`src/rtl/mem_access_ctrl_if.sv`:
```
// Data-memory bus between the load/store sequencer (master) and data memory (slave).
// The request side holds memReq and its qualifiers stable until memAck.
interface mem_access_ctrl_if;
    logic        memReq;
    logic        memWe;
    logic [31:0] memAddr;
    logic [31:0] memWdata;
    logic [3:0]  memByteEn;
    logic [31:0] memRdata;
    logic        memAck;

    modport master (
        output memReq, memWe, memAddr, memWdata, memByteEn,
        input  memRdata, memAck
    );

    modport slave (
        input  memReq, memWe, memAddr, memWdata, memByteEn,
        output memRdata, memAck
    );
endinterface

```
`src/rtl/mem_access_ctrl.sv`:
```
// RISC-V load/store sequencer: validates the access, runs req/ack with data memory, aligns lanes.
// Zero-wait latency is 2 cycles (request -> REQ -> DONE); memory wait states stretch REQ up to TIMEOUT_CYCLES.
module mem_access_ctrl #(
    parameter int unsigned TIMEOUT_CYCLES = 16
) (
    input  logic                     clk,
    input  logic                     rst,
    input  logic                     memRead,
    input  logic                     memWrite,
    input  logic [2:0]               funct3,
    input  logic [31:0]              addr,
    input  logic [31:0]              storeData,
    output logic                     stall,
    output logic                     done,
    output logic                     err,
    output logic [1:0]               errCode,
    output logic [31:0]              loadData,
    mem_access_ctrl_if.master        mem
);
    typedef enum logic [1:0] {IDLE, REQ, DONE, ERR} state_t;

    state_t      state_q, state_d;
    logic [7:0]  cnt_q, cnt_d;
    logic [1:0]  lane_q, lane_d;
    logic [2:0]  funct3_q, funct3_d;
    logic        we_q, we_d;
    logic [31:0] addr_q, addr_d;
    logic [31:0] wdata_q, wdata_d;
    logic [3:0]  be_q, be_d;
    logic [1:0]  code_q, code_d;
    logic [31:0] load_q, load_d;

    logic        req_any;
    logic [1:0]  req_code;
    logic [3:0]  req_be;
    logic [31:0] req_wdata;
    logic [7:0]  rd_byte;
    logic [15:0] rd_half;
    logic [31:0] rd_ext;

    assign req_any = memRead | memWrite;

    // Decode of the live request; only consumed in the IDLE cycle that accepts it.
    always_comb begin
        req_code  = 2'b00;
        req_be    = 4'b1111;
        req_wdata = 32'h0;
        if (memRead && memWrite) begin
            req_code = 2'b10;
        end else if (memRead && !(funct3 inside {3'b000, 3'b001, 3'b010, 3'b100, 3'b101})) begin
            req_code = 2'b10;
        end else if (memWrite && funct3[2:0] > 3'b010) begin
            req_code = 2'b10;
        end else if ((funct3[1:0] == 2'b01 && addr[0]) ||
                     (funct3[1:0] == 2'b10 && addr[1:0] != 2'b00)) begin
            req_code = 2'b01;
        end
        unique case (funct3[1:0])
            2'b00:   req_be = 4'b0001 << addr[1:0];
            2'b01:   req_be = 4'b0011 << {addr[1], 1'b0};
            default: req_be = 4'b1111;
        endcase
        if (memWrite) begin
            unique case (funct3[1:0])
                2'b00:   req_wdata = {4{storeData[7:0]}};
                2'b01:   req_wdata = {2{storeData[15:0]}};
                default: req_wdata = storeData;
            endcase
        end
    end

    always_comb begin
        rd_byte = mem.memRdata[{lane_q, 3'b000} +: 8];
        rd_half = mem.memRdata[{lane_q[1], 4'b0000} +: 16];
        unique case (funct3_q)
            3'b000:  rd_ext = {{24{rd_byte[7]}}, rd_byte};
            3'b001:  rd_ext = {{16{rd_half[15]}}, rd_half};
            3'b100:  rd_ext = {24'h0, rd_byte};
            3'b101:  rd_ext = {16'h0, rd_half};
            default: rd_ext = mem.memRdata;
        endcase
    end

    always_comb begin
        state_d  = state_q;
        cnt_d    = cnt_q;
        lane_d   = lane_q;
        funct3_d = funct3_q;
        we_d     = we_q;
        addr_d   = addr_q;
        wdata_d  = wdata_q;
        be_d     = be_q;
        code_d   = code_q;
        load_d   = load_q;
        unique case (state_q)
            IDLE: begin
                if (req_any) begin
                    lane_d   = addr[1:0];
                    funct3_d = funct3;
                    we_d     = memWrite;
                    addr_d   = {addr[31:2], 2'b00};
                    wdata_d  = req_wdata;
                    be_d     = req_be;
                    cnt_d    = 8'd0;
                    if (req_code != 2'b00) begin
                        code_d  = req_code;
                        state_d = ERR;
                    end else begin
                        state_d = REQ;
                    end
                end
            end
            REQ: begin
                // An ack in the last allowed cycle takes priority over the timeout.
                if (mem.memAck) begin
                    if (!we_q) load_d = rd_ext;
                    state_d = DONE;
                end else if (cnt_q == 8'(TIMEOUT_CYCLES - 1)) begin
                    code_d  = 2'b11;
                    state_d = ERR;
                end else begin
                    cnt_d = cnt_q + 8'd1;
                end
            end
            DONE:    state_d = IDLE;
            ERR:     state_d = IDLE;
            default: state_d = IDLE;
        endcase
    end

    always_ff @(posedge clk) begin
        if (rst) begin
            state_q  <= IDLE;
            cnt_q    <= 8'd0;
            lane_q   <= 2'b00;
            funct3_q <= 3'b000;
            we_q     <= 1'b0;
            addr_q   <= 32'h0;
            wdata_q  <= 32'h0;
            be_q     <= 4'h0;
            code_q   <= 2'b00;
            load_q   <= 32'h0;
        end else begin
            state_q  <= state_d;
            cnt_q    <= cnt_d;
            lane_q   <= lane_d;
            funct3_q <= funct3_d;
            we_q     <= we_d;
            addr_q   <= addr_d;
            wdata_q  <= wdata_d;
            be_q     <= be_d;
            code_q   <= code_d;
            load_q   <= load_d;
        end
    end

    assign mem.memReq    = (state_q == REQ);
    assign mem.memWe     = we_q;
    assign mem.memAddr   = addr_q;
    assign mem.memWdata  = wdata_q;
    assign mem.memByteEn = be_q;
    assign done          = (state_q == DONE);
    assign err           = (state_q == ERR);
    assign errCode       = code_q;
    assign loadData      = load_q;
    assign stall         = (state_q == REQ) || (state_q == IDLE && req_any);
endmodule

```
`src/flat_wrapper.sv`:
```
// flat-port wrapper written by rule: the top's interface ports become plain ports
module mem_access_ctrl_flat 
#(
    parameter int unsigned TIMEOUT_CYCLES = 16
)
  (clk, rst, memRead, memWrite, funct3, addr, storeData, stall, done, err, errCode, loadData, mem_memReq, mem_memWe, mem_memAddr, mem_memWdata, mem_memByteEn, mem_memRdata, mem_memAck);
  mem_access_ctrl_if mem_i ();
  input  logic clk;
  input  logic rst;
  input  logic memRead;
  input  logic memWrite;
  input  logic [2:0] funct3;
  input  logic [31:0] addr;
  input  logic [31:0] storeData;
  output logic stall;
  output logic done;
  output logic err;
  output logic [1:0] errCode;
  output logic [31:0] loadData;
  output wire logic [$bits(mem_i.memReq)-1:0] mem_memReq;
  output wire logic [$bits(mem_i.memWe)-1:0] mem_memWe;
  output wire logic [$bits(mem_i.memAddr)-1:0] mem_memAddr;
  output wire logic [$bits(mem_i.memWdata)-1:0] mem_memWdata;
  output wire logic [$bits(mem_i.memByteEn)-1:0] mem_memByteEn;
  input wire logic [$bits(mem_i.memRdata)-1:0] mem_memRdata;
  input wire logic [$bits(mem_i.memAck)-1:0] mem_memAck;
  assign mem_memReq = mem_i.memReq;
  assign mem_memWe = mem_i.memWe;
  assign mem_memAddr = mem_i.memAddr;
  assign mem_memWdata = mem_i.memWdata;
  assign mem_memByteEn = mem_i.memByteEn;
  assign mem_i.memRdata = mem_memRdata;
  assign mem_i.memAck = mem_memAck;
  mem_access_ctrl #(.TIMEOUT_CYCLES(TIMEOUT_CYCLES)) u_core (.clk(clk), .rst(rst), .memRead(memRead), .memWrite(memWrite), .funct3(funct3), .addr(addr), .storeData(storeData), .stall(stall), .done(done), .err(err), .errCode(errCode), .loadData(loadData), .mem(mem_i));
endmodule
```
`config.mk`:
```
export PLATFORM = asap7
export DESIGN_NAME = mem_access_ctrl_flat
export DESIGN_NICKNAME = d
export VERILOG_FILES = /design/src/rtl/mem_access_ctrl_if.sv /design/src/rtl/mem_access_ctrl.sv /design/src/flat_wrapper.sv
export SDC_FILE = /design/constraint.sdc
export NUM_CORES = 1
export LEC_CHECK = 0
export ABC_AREA = 1
export BUFFER_PORTS_ARGS = -buffer_cell BUFx2_ASAP7_75t_R
export CAP_MARGIN = 20
export CORE_ASPECT_RATIO = 0.5
export CORE_MARGIN = 1.2
export CORE_UTILIZATION = 45
export CORNER = WC
export DETAILED_ROUTE_END_ITERATION = 10
export GPL_TIMING_DRIVEN = 1
export PLACE_DENSITY = 0.76
export SLEW_MARGIN = 30
export SYNTH_ARGS = -nofsm -noshare
export SYNTH_HDL_FRONTEND = slang
export SYNTH_SLANG_ARGS = --single-unit
```
`constraint.sdc`:
```
# times in ps, capacitances in fF
create_clock -name clk -period 930 [get_ports clk]
set_input_delay 93 -clock clk [delete_from_list [all_inputs] [get_ports clk]]
set_output_delay 93 -clock clk [all_outputs]
set_load 5 [all_outputs]
```
## Yosys cells after proc, flatten, opt, wreduce, memory -nomap -nowiden

Index checks and enable logic that the tools add are counted.

| storage, ports and cells | value |
|---|---|
| bits of input ports | 104 |
| logic and storage cells | 81 |
| register bits after elaboration | 116 |
| output and inout port bits | 107 |

| cells by class | value |
|---|---|
| eq/ne operators | 19 |
| reduce and logical (&&, ||, !) cells | 23 |
| muxes and demuxes | 21 |
| add/sub/neg operators | 1 |
| bitwise gates (word level) | 2 |
| shift operators | 4 |
| order comparisons | 1 |

Operator list:

| cell | count |
|---|---|
| $pmux W32 S4 | 1 |
| $pmux W32 S2 | 1 |
| $mux W32 | 1 |
| $shiftx A32 B6 Y16 | 1 |
| $shiftx A32 B6 Y8 | 1 |
| $mux W8 | 3 |
| $mux W2 | 10 |
| $pmux W8 S2 | 1 |
| $eq A3 B3 Y1 const B | 4 |
| $add A8 B1 Y8 const B | 1 |
| $eq A8 B4 Y1 const B | 1 |
| $pmux W4 S2 | 1 |
| $eq A2 B2 Y1 const B | 3 |
| $eq A3 B1 Y1 const B | 2 |
| $logic_and A1 B1 Y1 | 6 |
| $logic_not A3 Y1 | 2 |
| $ne A2 B1 Y1 const B | 3 |
| $pmux W2 S3 | 1 |
| $reduce_bool A2 Y1 | 3 |
| $reduce_and A5 Y1 | 1 |
| $reduce_bool A5 Y1 | 1 |
| $eq A2 B1 Y1 const B | 2 |
| $logic_not A2 Y1 | 2 |
| $ne A2 B2 Y1 const B | 2 |
| 15 further kinds | 17 |

## Depth between registers and ports, before layout

Gate-level depths: netlist (run 1).

| logic depth | value |
|---|---|
| word-level depth | 11 |
| mapped depth | 9 |

## Worst setup path after synthesis (run 1)

No wires, ideal clock.

| path | value |
|---|---|
| path kind | flip-flop to flip-flop |
| from | reg u_core.state_q[1] |
| to | reg u_core.cnt_q[3] |
| path slack | 539.3 ps |
| setup time | 29.1 ps |
| arrival time | 361.6 ps |
| buffers on the path | 0 |
| stages on the path, launching flop included | 8 |
| required time | 900.9 ps |
| path through | DFFHQNx1 > INVx4 > NOR2x2 > INVx6 > OAI21x1 > INVx4 > AO21x1 > NOR2x2 |

| on the way | value |
|---|---|
| longest elaborated chain between the ends | 3 |

Ends and longest elaborated chain:

| what | RTL line | text |
|---|---|---|
| start, declared | mem_access_ctrl.sv:22 | `state_t state_q, state_d;` |
| start signal, assigned | mem_access_ctrl.sv:144 | `state_q <= state_d;` |
| $eq A2 B1 Y1 (*) | -- |  |
| named net mem_memReq | flat_wrapper.sv:20 | `output wire logic [$bits(mem_i.memReq)-1:0] mem_memReq;` |
| $ne A2 B2 Y1 (no line) / $reduce_bool A2 Y1 (equally long branches) | -- |  |
| $reduce_and A4 Y1 (no line) | -- |  |
| end signal, assigned | mem_access_ctrl.sv:145 | `cnt_q <= cnt_d;` |
| end, declared | mem_access_ctrl.sv:23 | `logic [7:0] cnt_q, cnt_d;` |

The timed path passes the listed nets; every way through them passes the cells marked *.
A chain may end at the register's enable or synchronous reset.

## Worst setup path after layout (run 1)

| path | value |
|---|---|
| from | reg u_core.state_q[0] |
| to | reg u_core.be_q[3] (netlist: u_core.mem.memByteEn[3]) |

| on the way | value |
|---|---|
| longest elaborated chain between the ends | 2 |

Ends and longest elaborated chain:

| what | RTL line | text |
|---|---|---|
| $logic_not A2 Y1 | mem_access_ctrl.sv:95 | `unique case (state_q)` |
| $reduce_and A2 Y1 (no line) | -- |  |
| end signal, assigned | mem_access_ctrl.sv:140 | `be_q <= 4'h0;` |
| end signal, assigned | mem_access_ctrl.sv:151 | `be_q <= be_d;` |
| end, declared | mem_access_ctrl.sv:29 | `logic [3:0] be_q, be_d;` |

No other way between the ends.

==> impl_summary.txt, run 1 <==
----------------------------------------------------
[Critical path]
  Max FO, Critical Path ... 43
  Worst reg-to-reg path cell count ... 9
  CP Launch Point ... u_core.state_q[0]
  Critical path cell sequence ... AND2x2 -> INVx2 -> NOR2x2 -> BUFx10 -> BUFx6f -> INVx3 -> BUFx2 -> AO21x1 -> OA21x2
  Delay of the slowest cell on the worst path ... approximately 120 ps
  Startpoint kind of the worst setup timing path ... register
  Capture instance of the worst register-to-register path ... u_core.mem.memByteEn[3]
  Register-to-register path setup slack ... ~280 ps
  Endpoint required time on the critical path ... 1030 ps
  Combined buffer and inverter count along the critical path ... 5
  Type of destination of the critical path ... register
  Data arrival, critical path ... approximately 750 ps
  Kind of critical path ... reg -> reg
  Worst setup path endpoint ... u_core.mem.memByteEn[3]
  Stages on the worst setup path ... 9
  RR Startpoint ... u_core.state_q[0]
  Kind of cell adding the most delay to the critical path ... buffers and inverters
  Cell at the slowest stage of the critical path ... DFFHQNx1_ASAP7_75t_R

[GRT]
  Vias in the first global route ... 6727
  Grt total ovfl ... 0
  GR Util All Layers ... under 10%
  Wire length of the first global-routing pass ... ~3300 microns
  Largest net degree at the start of global routing ... 44

[Clock tree]
  CTS tree ... done
  Number of clock buffers inserted by TritonCTS ... 17
  Number of buffers on the longest clock path ... 2
  Clock-pin transition on the worst setup and hold timing paths ... between 20 and 25 ps
  CTS H-tree lvls ... 4
  Count of clock tree sinks ... around 120
  Cell at the root of the clock tree ... BUFx4_ASAP7_75t_R
  Clock Latency Late Sink ... 122 ps

[Status]
  Result of the run ... finished, final reports clean

[STA]
  Final hold violations ... 0
  Setup repair after global routing missed its margin ... false
  Number of setup violations in the final report ... 0
  Clock period minus final worst setup slack ... 645.6 ps
  Setup TNS after final layout ... 0 ps
  Final critical-path share of the clock period ... roughly 69%
  Worst hold-check slack ... about 8.5 ps
  Slew @ Worst Pin ... 204.0 ps
  Maximum clock skew at final layout ... about 7.4 ps
  Max-Slew Margin vs Limit ... 36.25%
  Max Clock Freq ... 1549 MHz
  Final count of pins violating max slew ... 0

[Detailed routing]
  Number of DRC markers in iteration 0 ... 130
  Vias ... around 7000
  Number of detailed-route iterations in the first pass ... 2
  Antenna violation net count after detailed routing ... 0
  Final routed wire length divided by cell count ... around 2.1 microns
  Sum of routed wire length over all layers ... ~2100 microns
  Residual DRC count ... 0
  Via-to-Cell Ratio ... 6.811

[Floorplan]
  Die Wd ... 22.20 microns
  Starting Density ... approximately 46%
  Core Footprint ... 191.6 sq um
  DIE HEIGHT ... about 12 microns
  Number of placement rows ... 36
  Area of the die ... between 200 and 300 sq um
  Top-level port count ... between 200 and 250

[Pwr]
  Worst supply voltage drop on vdd ... 1.104 mV
  Static leakage power ... roughly 1400 nW
  Cell Pwr Density ... 3574 nW/um^2

[Placed design]
  Area post-placement ... 103.1 sq um
  # placed instances ... a little under 1000
  Final estimated routing congestion in global placement ... 0.5541
  Final HPWL DP ... 1622 microns
  Number of port buffers ... between 200 and 250

[Synth]
  Fraction of registers with async set/reset ... 0%
  Netlist Area Pre-Place ... about 88 sq um
  Predominant post-synthesis flop cell ... DFFHQNx1_ASAP7_75t_R
  Syn Area/Cell ... about 0.12 sq um
  Mapped Cells ... 737
  Unique cell type count in the Yosys netlist ... 32
  FF+latch count, synth ... roughly 120
  Synthesis Warnings ... 1
  Sequential cell area fraction in the yosys report ... 38.35%

[Layout]
  Number of non-filler instances in the completed layout ... ~1000
  Layout overhead on the synthesized area ... 23.37%
  Number of antenna cells inserted ... 0
  Share of post-route cells with drive strength above 1 ... 47.84%
  Net count of the finished layout ... 1042
  Final cell area excluding filler cells ... between 100 and 150 sq um

[Hold path]
  Min-delay worst type ... in -> reg
  Critical hold path startpoint ... addr[13]

[Run]
  Count of max-cap constraint violations ... 0

----------------------------------------------------
==> layer usage <==
layer	GRT usage [%]	up-vias	routed length [microns]
M2	19.98	3594	791
M1	-	2776	-
M3	18.12	423	971
M5	3.816	0	140
M4	4.342	161	223
M7	0	-	0
M6	0	0	0
==> power by group <==
| group | internal (mW) | switching [mW] |
|---|---|---|
| registers | 0.137 | 0.00604 |
| logic | 0.0502 | 0.0713 |
| clock network | 0.0777 | 0.0457 |
| total | 0.264 | 0.123 |
==> cell usage after synthesis, types with 2 or more instances <==
| cell | count | area (sq um) |
|---|---|---|
| AND2x2_ASAP7_75t_R | 50 | 4.374 |
| AND3x1_ASAP7_75t_R | 2 | 0.1750 |
| AO21x1_ASAP7_75t_R | 74 | 6.474 |
| AO221x1_ASAP7_75t_R | 2 | 0.2916 |
| AO22x1_ASAP7_75t_R | 30 | 3.937 |
| AOI211x1_ASAP7_75t_R | 2 | 0.3499 |
| AOI21x1_ASAP7_75t_R | 46 | 5.365 |
| BUFx2_ASAP7_75t_R | 36 | 2.624 |
| BUFx3_ASAP7_75t_R | 8 | 0.6998 |
| BUFx6f_ASAP7_75t_R | 3 | 0.4374 |
| DFFHQNx1_ASAP7_75t_R | 116 | 33.83 |
| INVx1_ASAP7_75t_R | 137 | 5.992 |
| INVx2_ASAP7_75t_R | 6 | 0.3499 |
| INVx4_ASAP7_75t_R | 2 | 0.1750 |
| NAND2x1_ASAP7_75t_R | 31 | 2.712 |
| NAND3x1_ASAP7_75t_R | 4 | 0.6415 |
| NOR2x1_ASAP7_75t_R | 33 | 2.887 |
| NOR2x2_ASAP7_75t_R | 7 | 1.021 |
| NOR3x1_ASAP7_75t_R | 3 | 0.4811 |
| OA211x2_ASAP7_75t_R | 10 | 1.166 |
| OA21x2_ASAP7_75t_R | 113 | 11.53 |
| OAI21x1_ASAP7_75t_R | 11 | 1.283 |
| OR2x2_ASAP7_75t_R | 2 | 0.1750 |
==> per-stage QoR <==
| stage | util (%) | power, mW | setup WS, ps |
|---|---|---|---|
| CTS | 56.34 | 0.3897 | 296.2 |
| global placement | 53.18 | 0.2644 | 248.3 |
| global route | 56.80 | 0.4015 | 263.1 |
| floorplan | - | 0.2412 | 539.3 |
| detailed placement | 53.84 | 0.2681 | 295.8 |
| finish | 56.80 | 0.3890 | 284.4 |
==> sequential cells by signal, summed over array words and instances, names as in the netlist <==
signal	flops
u_core.funct3_q	3
u_core.loadData	32
u_core.lane_q	2
u_core.mem.memAddr	30
u_core.errCode	2
u_core.mem.memWe	1
u_core.state_q	2
u_core.mem.memByteEn	4
u_core.mem.memWdata	32
u_core.cnt_q	8
==> cells by family after synthesis <==
logic type	Yosys count	share of synthesized area (%)
other	1	0.04959
DFF	116	38.35
and+or+nand+nor	135	14.64
AOI/OAI and AO/OA	290	34.86
xor gates and xnor gates	1	0.1818
buffers and inverters	194	11.92
==> worst register-to-register path: cells and delay by family (launching register included) <==
kind            cells  stage delay [ps]
simple gates        2              105
compound gates      2               85
buf+inv             5              315
flops               1              120
==> area by class of cell <==
type	instances	area [sq um]
clock buffer	28	4.651
clock inverter	2	0.1458
fill	1020	82.76
inverter	146	6.678
multi-input combinational	426	43.83
sequential	116	33.83
tap	72	2.100
tie	2	0.08748
timing repair buffer	229	17.51
==> placed cells by master (no fill, tap or decap), types with 5 or more instances in the layout <==
master / count
AND2x2_ASAP7_75t_R: 50
AO21x1_ASAP7_75t_R: 74
AO22x1_ASAP7_75t_R: 30
AOI21x1_ASAP7_75t_R: 46
BUFx10_ASAP7_75t_R: 19
BUFx2_ASAP7_75t_R: 223
BUFx4f_ASAP7_75t_R: 6
DFFHQNx1_ASAP7_75t_R: 116
INVx1_ASAP7_75t_R: 136
INVx2_ASAP7_75t_R: 5
NAND2x1_ASAP7_75t_R: 31
NOR2x1_ASAP7_75t_R: 33
NOR2x2_ASAP7_75t_R: 7
OA211x2_ASAP7_75t_R: 10
OA21x2_ASAP7_75t_R: 113
OAI21x1_ASAP7_75t_R: 11
==> how the worst min path moves through the flow <==
| stage | end | slack, ps | cells past startpoint |
|---|---|---|---|
| 2_1_floorplan | u_core.mem.memByteEn[0] | 86 | 1 |
| 3_3_place_gp | u_core.mem.memByteEn[0] | 90 | 1 |
| 3_5_place_dp | u_core.mem.memByteEn[0] | 90 | 1 |
| 4_1_cts | u_core.mem.memAddr[13] | 4 | 2 |
| 5_1_grt | u_core.mem.memAddr[4] | 0.03 | 2 |
| 6_report | u_core.mem.memAddr[13] | 8 | 2 |
==> timing repair <==
action,in CTS,in global routing
hold buffers,0,9
gates resized for setup,0,0
setup buffers,0,0
endpoints found under the hold margin,0,9
Power figures use the tool's default switching activity.
==> inputs of run 2 (changes only) <==
- PLACE_DENSITY: 0.76 -> 0.79
- clock period: 930 -> 560 ps (I/O delays scaled with it)
==> impl_summary.txt, run 2 (synthesis results as in run 1) <==
----------------------------------------------------
[Pwr]
  Proportion of power drawn by the clock network ... 32.2%
  Static leakage power ... about 1500 nW
  Fraction of power consumed by sequential logic ... 36.0%
  Cell Pwr Density ... between 5000 and 6000 nW/um^2
  Sw frac ... about a third
  Power Internal ... 449.8 uW
  Switching Power ... 207.3 uW
  Proportion of power drawn by combinational gates ... a little under a third
  Worst supply voltage drop on vdd ... roughly 1.9 mV

[Critical path]
  Type of destination of the critical path ... register
  Endpoint required time on the critical path ... 662 ps
  Max FO, Critical Path ... 35
  Register-to-register path setup slack ... ~58 ps
  Worst reg-to-reg path cell count ... 5
  Kind of critical path ... reg -> reg
  Startpoint kind of the worst setup timing path ... register
  Data arrival, critical path ... between 600 and 700 ps
  RR Startpoint ... u_core.state_q[0]
  Capture instance of the worst register-to-register path ... u_core.loadData[7]

[Placed design]
  Pre-CTS setup slack ... roughly 66 ps
  Final estimated routing congestion in global placement ... between 0.5 and 0.6
  # placed instances ... 980
  Final HPWL DP ... 1601 microns
  Number of port buffers ... approximately 210

[Layout]
  Most common library cell in the layout ignoring fill and taps ... BUFx2_ASAP7_75t_R
  Share of post-route cells with drive strength above 1 ... 52.45%
  Number of non-filler instances in the completed layout ... around 1100
  Number of antenna cells inserted ... 0
  Commonest cells after routing, fill and taps aside ... 319 x BUFx2_ASAP7_75t_R, 136 x INVx1_ASAP7_75t_R, 116 x DFFHQNx1_ASAP7_75t_R
  Layout overhead on the synthesized area ... 30.43%
  Fraction of the core area covered by cells at the end of the flow ... 60.05%
  Net count of the finished layout ... roughly 1100

[GRT]
  Grt total ovfl ... 0
  Largest net degree at the start of global routing ... 70
  Vias in the first global route ... just over 7000
  Wire length of the first global-routing pass ... about 3500 microns
  GR Util All Layers ... roughly a tenth

[Detailed routing]
  Routed length on M2 ... between 800 and 900 microns
  Final routed wire length divided by cell count ... between 2 and 2.5 microns
  Detail Route M4 WL ... around 210 microns
  Vias ... ~7400
  Residual DRC count ... 0
  Antenna violation net count after detailed routing ... 0
  Sum of routed wire length over all layers ... 2239 microns
  M3 Wirelength ... about 1000 microns
  Number of detailed-route iterations in the first pass ... 4
  Number of DRC markers in iteration 0 ... about 100
  Via-to-Cell Ratio ... about 6.7

[STA]
  Max Clock Freq ... around 2000 MHz
  Final count of pins violating max slew ... 0
  Max-Slew Margin vs Limit ... 38.36%
  Crit path setup slack, layout ... around 60 ps
  Setup TNS after final layout ... 0 ps
  Clock period minus final worst setup slack ... around 500 ps
  Setup repair after global routing missed its margin ... false
  Maximum clock skew at final layout ... 7.396 ps
  Slew @ Worst Pin ... 197.2 ps
  Final hold violations ... 0
  Number of setup violations in the final report ... 0
  Final critical-path share of the clock period ... about nine tenths
  Worst hold-check slack ... 4.918 ps

[Floorplan]
  Number of placement rows ... 36
  Top-level port count ... 211
  Starting Density ... a little under half
  Core Footprint ... ~190 sq um
  Die Wd ... around 22 microns
  Area of the die ... between 200 and 300 sq um
  DIE HEIGHT ... around 12 microns

[Clock tree]
  Clock-pin transition on the worst setup and hold timing paths ... ~21 ps
  Number of clock buffers inserted by TritonCTS ... 17
  CTS H-tree lvls ... 4
  CTS tree ... done
  Post-cts repair resize count ... 0
  Buffers inserted during post-CTS setup optimization ... 0
  Number of buffers on the longest clock path ... 2
  Count of clock tree sinks ... approximately 120
  Clock Latency Late Sink ... about 120 ps
  Cell at the root of the clock tree ... BUFx4_ASAP7_75t_R
  Number of hold buffers added after CTS ... 99

[Run]
  Count of max-cap constraint violations ... 0

[Hold path]
  Critical hold path startpoint ... mem_memRdata[13]
  Worst hold endpoint ... u_core.loadData[13]
  Min-delay worst type ... in -> reg
  Cell depth of the worst min-delay path ... 4

[Status]
  Result of the run ... finished, final reports clean

----------------------------------------------------
==> run 2: cell types whose count changed in the layout (fill, tap and decap cells not counted) <==
| cell | change |
|---|---|
| BUFx6f_ASAP7_75t_R | -1 |
| BUFx12f_ASAP7_75t_R | -2 |
| BUFx4f_ASAP7_75t_R | -1 |
| BUFx3_ASAP7_75t_R | +1 |
| BUFx2_ASAP7_75t_R | +96 |
| INVx3_ASAP7_75t_R | -1 |
==> run 2: power by group through the flow <==
| stage | Combinational (mW) | Clock, mW | Sequential (mW) |
|---|---|---|---|
| floorplan | 0.159 | 0 | 0.241 |
| global placement | 0.196 | 0 | 0.243 |
| detailed placement | 0.200 | 0 | 0.243 |
| CTS | 0.209 | 0.214 | 0.237 |
| global route | 0.219 | 0.222 | 0.238 |
| finish | 0.210 | 0.212 | 0.237 |
==> run 2: how the worst max path moves through the flow <==
| stage | start | to | depth (start not counted) |
|---|---|---|---|
| after floorplan | u_core.state_q[1] | u_core.cnt_q[3] | 7 |
| after global placement | u_core.state_q[0] | u_core.loadData[7] | 5 |
| after detailed placement | u_core.state_q[0] | u_core.loadData[7] | 5 |
| after CTS | u_core.state_q[0] | u_core.loadData[7] | 5 |
| after global routing | u_core.state_q[0] | u_core.loadData[7] | 5 |
| final | u_core.state_q[0] | u_core.loadData[7] | 5 |
==> run 2: area by class of cell <==
type	count	area, sq um
Fill cell	1011	76.53
Multi-Input combinational cell	426	43.83
Tie cell	2	0.08748
Clock inverter	1	0.07290
Inverter	146	6.678
Timing Repair Buffer	320	23.53
Tap cell	72	2.100
Clock buffer	30	4.928
Sequential cell	116	33.83
==> run 2: stage by stage <==
step           instance area, sq um  power, mW
6_report                      115.1     0.6586
5_1_grt                       115.1     0.6788
4_1_cts                       114.8     0.6602
3_5_place_dp                  102.6     0.4425
3_3_place_gp                  102.4     0.4389
2_1_floorplan                 88.25     0.3999
==> run 2: critical path, stage by stage (launching register included) <==
cell and delay (ps):
DFFHQNx1_ASAP7_75t_R 122, NOR2x2_ASAP7_75t_R 62, AND3x4_ASAP7_75t_R 76, INVx2_ASAP7_75t_R 108, OR2x2_ASAP7_75t_R 68, OA21x2_ASAP7_75t_R 31
==> run 2: layer usage <==
layer  part of all wire [%]  vias to the layer above  track usage (%)
M7                        0                        -                0
M6                        0                        0                0
M5                      7.1                        0            4.725
M4                      9.3                      183            3.740
M3                       47                      465            19.50
M2                       37                     3842            21.21
M1                        -                     2959                -
==> inputs of run 3 (changes only) <==
- CTS_BUF_LIST: default -> BUFx2_ASAP7_75t_R
- HOLD_SLACK_MARGIN: default -> 3.0
==> impl_summary.txt, run 3 (synthesis results as in run 1) <==
----------------------------------------------------
[Layout]
  Number of antenna cells inserted ... 0
  Share of post-route cells with drive strength above 1 ... between 50% and 60%
  Layout overhead on the synthesized area ... 33.72%
  Most common library cell in the layout ignoring fill and taps ... BUFx2_ASAP7_75t_R
  Net count of the finished layout ... 1212
  Commonest cells after routing, fill and taps aside ... 415 x BUFx2_ASAP7_75t_R, 136 x INVx1_ASAP7_75t_R, 116 x DFFHQNx1_ASAP7_75t_R

[Clock tree]
  Number of buffers on the longest clock path ... 2
  Buffers inserted during post-CTS setup optimization ... 0
  CTS H-tree lvls ... 4
  Count of clock tree sinks ... between 100 and 150
  CTS tree ... done
  Post-cts repair resize count ... 0
  Number of hold buffers added after CTS ... around 120
  Cell at the root of the clock tree ... BUFx2_ASAP7_75t_R
  Number of clock buffers inserted by TritonCTS ... 17
  Clock-pin transition on the worst setup and hold timing paths ... 46 ps
  Clock Latency Late Sink ... roughly 130 ps

[Status]
  Result of the run ... finished, final reports clean

[STA]
  Final count of pins violating max slew ... 0
  Slew @ Worst Pin ... roughly 190 ps
  Final hold violations ... 0
  Setup repair after global routing missed its margin ... false
  Final critical-path share of the clock period ... around nine tenths
  Max Clock Freq ... 1972 MHz
  Clock period minus final worst setup slack ... 507.1 ps
  Maximum clock skew at final layout ... approximately 12 ps
  Number of setup violations in the final report ... 0
  Max-Slew Margin vs Limit ... 39.84%
  Setup TNS after final layout ... 0 ps

[Detailed routing]
  Via-to-Cell Ratio ... 6.597
  Final routed wire length divided by cell count ... between 1.5 and 2 microns
  Residual DRC count ... 0
  Antenna violation net count after detailed routing ... 0
  Routed length on M2 ... slightly above 800 microns
  Vias ... approximately 8000
  Sum of routed wire length over all layers ... around 2400 microns
  Highest metal layer used by the detailed router ... M7
  Detail Route M4 WL ... about 230 microns
  M3 Wirelength ... ~1200 microns
  Number of detailed-route iterations in the first pass ... 4
  Number of DRC markers in iteration 0 ... between 100 and 150

[Run]
  Count of max-cap constraint violations ... 0

[Pwr]
  Proportion of power drawn by the clock network ... between 10% and 20%
  Fraction of power consumed by sequential logic ... between 40% and 50%
  Cell Pwr Density ... roughly 4700 nW/um^2
  Sw frac ... about 37%
  Switching Power ... between 200 and 250 uW
  Proportion of power drawn by combinational gates ... approximately two fifths
  Power Internal ... between 300 and 400 uW
  Static leakage power ... about 1500 nW
  Final total power ... roughly 560 uW
  Worst supply voltage drop on vdd ... 1.524 mV

[Placed design]
  Final HPWL DP ... 1601 microns
  Final estimated routing congestion in global placement ... ~0.55
  Number of port buffers ... about 210

[GRT]
  Largest net degree at the start of global routing ... 70
  Wire length of the first global-routing pass ... about 3500 microns
  Grt total ovfl ... 0
  GR Util All Layers ... roughly 10%
  Vias in the first global route ... between 7000 and 8000

[Critical path]
  Startpoint kind of the worst setup timing path ... register
  Type of destination of the critical path ... register
  Cell at the slowest stage of the critical path ... DFFHQNx1_ASAP7_75t_R
  Delay of the slowest cell on the worst path ... 131 ps
  Endpoint required time on the critical path ... about 660 ps
  Kind of cell adding the most delay to the critical path ... simple AND/OR/NAND/NOR gates
  Max FO, Critical Path ... 35
  Kind of critical path ... reg -> reg
  Data arrival, critical path ... a little over 600 ps
  Combined buffer and inverter count along the critical path ... 1
  Critical path cell sequence ... NOR2x2 -> AND3x4 -> INVx2 -> OR2x2 -> OA21x2

[Hold path]
  Min-delay worst type ... in -> reg

[Floorplan]
  Area of the die ... 273.1 sq um
  Starting Density ... between 40 and 50%
  Top-level port count ... approximately 210
  Number of placement rows ... 36
  DIE HEIGHT ... 12.30 microns
  Core Footprint ... around 190 sq um
  Die Wd ... 22.20 microns

----------------------------------------------------
run 3: power groups by stage:
stage | logic [mW] | registers, mW | clock network (mW)
2_1_floorplan | 0.159 | 0.241 | 0
3_3_place_gp | 0.196 | 0.243 | 0
3_5_place_dp | 0.200 | 0.243 | 0
4_1_cts | 0.212 | 0.235 | 0.105
5_1_grt | 0.228 | 0.236 | 0.113
6_report | 0.218 | 0.235 | 0.105
run 3: cell type report:
cell class                      instances  area [sq um]
Clock inverter                          9        0.5395
Clock buffer                           22         1.604
Tie cell                                2       0.08748
Tap cell                               72         2.100
Multi-Input combinational cell        426         43.83
Sequential cell                       116         33.83
Timing Repair Buffer                  399         29.29
Fill cell                            1002         73.63
Inverter                              146         6.678
run 3: layer usage:
| layer | up-vias | track usage, % |
|---|---|---|
| M1 | 3117 | - |
| M2 | 4050 | 21.36 |
| M3 | 518 | 19.91 |
| M4 | 175 | 3.768 |
| M5 | 2 | 4.422 |
| M6 | 2 | 0 |
| M7 | - | 0 |
run 3: path summary, 6_finish.rpt:
| path | start | endpoint | slack, ps | depth (start not counted) |
|---|---|---|---|---|
| worst max-delay path | u_core.state_q[0] | u_core.loadData[7] | 53 | 5 |
| worst min-delay path | memRead | u_core.errCode[0] | 18 | 6 |
| worst max register to register | u_core.state_q[0] | u_core.loadData[7] | 53 | 5 |
| worst min register to register | u_core.errCode[0] | u_core.errCode[0] | 94 | 3 |
run 3: worst register-to-register path, delay by kind of cell (launching register included):
kind / cells / stage delay [ps]
compound gates: 1 / 31
buf+inv: 1 / 121
flops: 1 / 131
simple gates: 3 / 206
run 3: metrics by stage:
stage / setup slack [ps] / utilization (%) / hold WS, ps / cell area (sq um) / cells
global placement: 70.41 / 53.44 / 93.01 / 102.4 / 978
CTS: 57.65 / 59.13 / 4.232 / 113.3 / 1128
global route: 34.14 / 61.57 / 3.157 / 118.0 / 1192
floorplan: 169.3 / - / 69.44 / 88.25 / 738
finish: 52.86 / 61.57 / 17.65 / 118.0 / 1192
detailed placement: 65.65 / 53.56 / 93.84 / 102.6 / 980
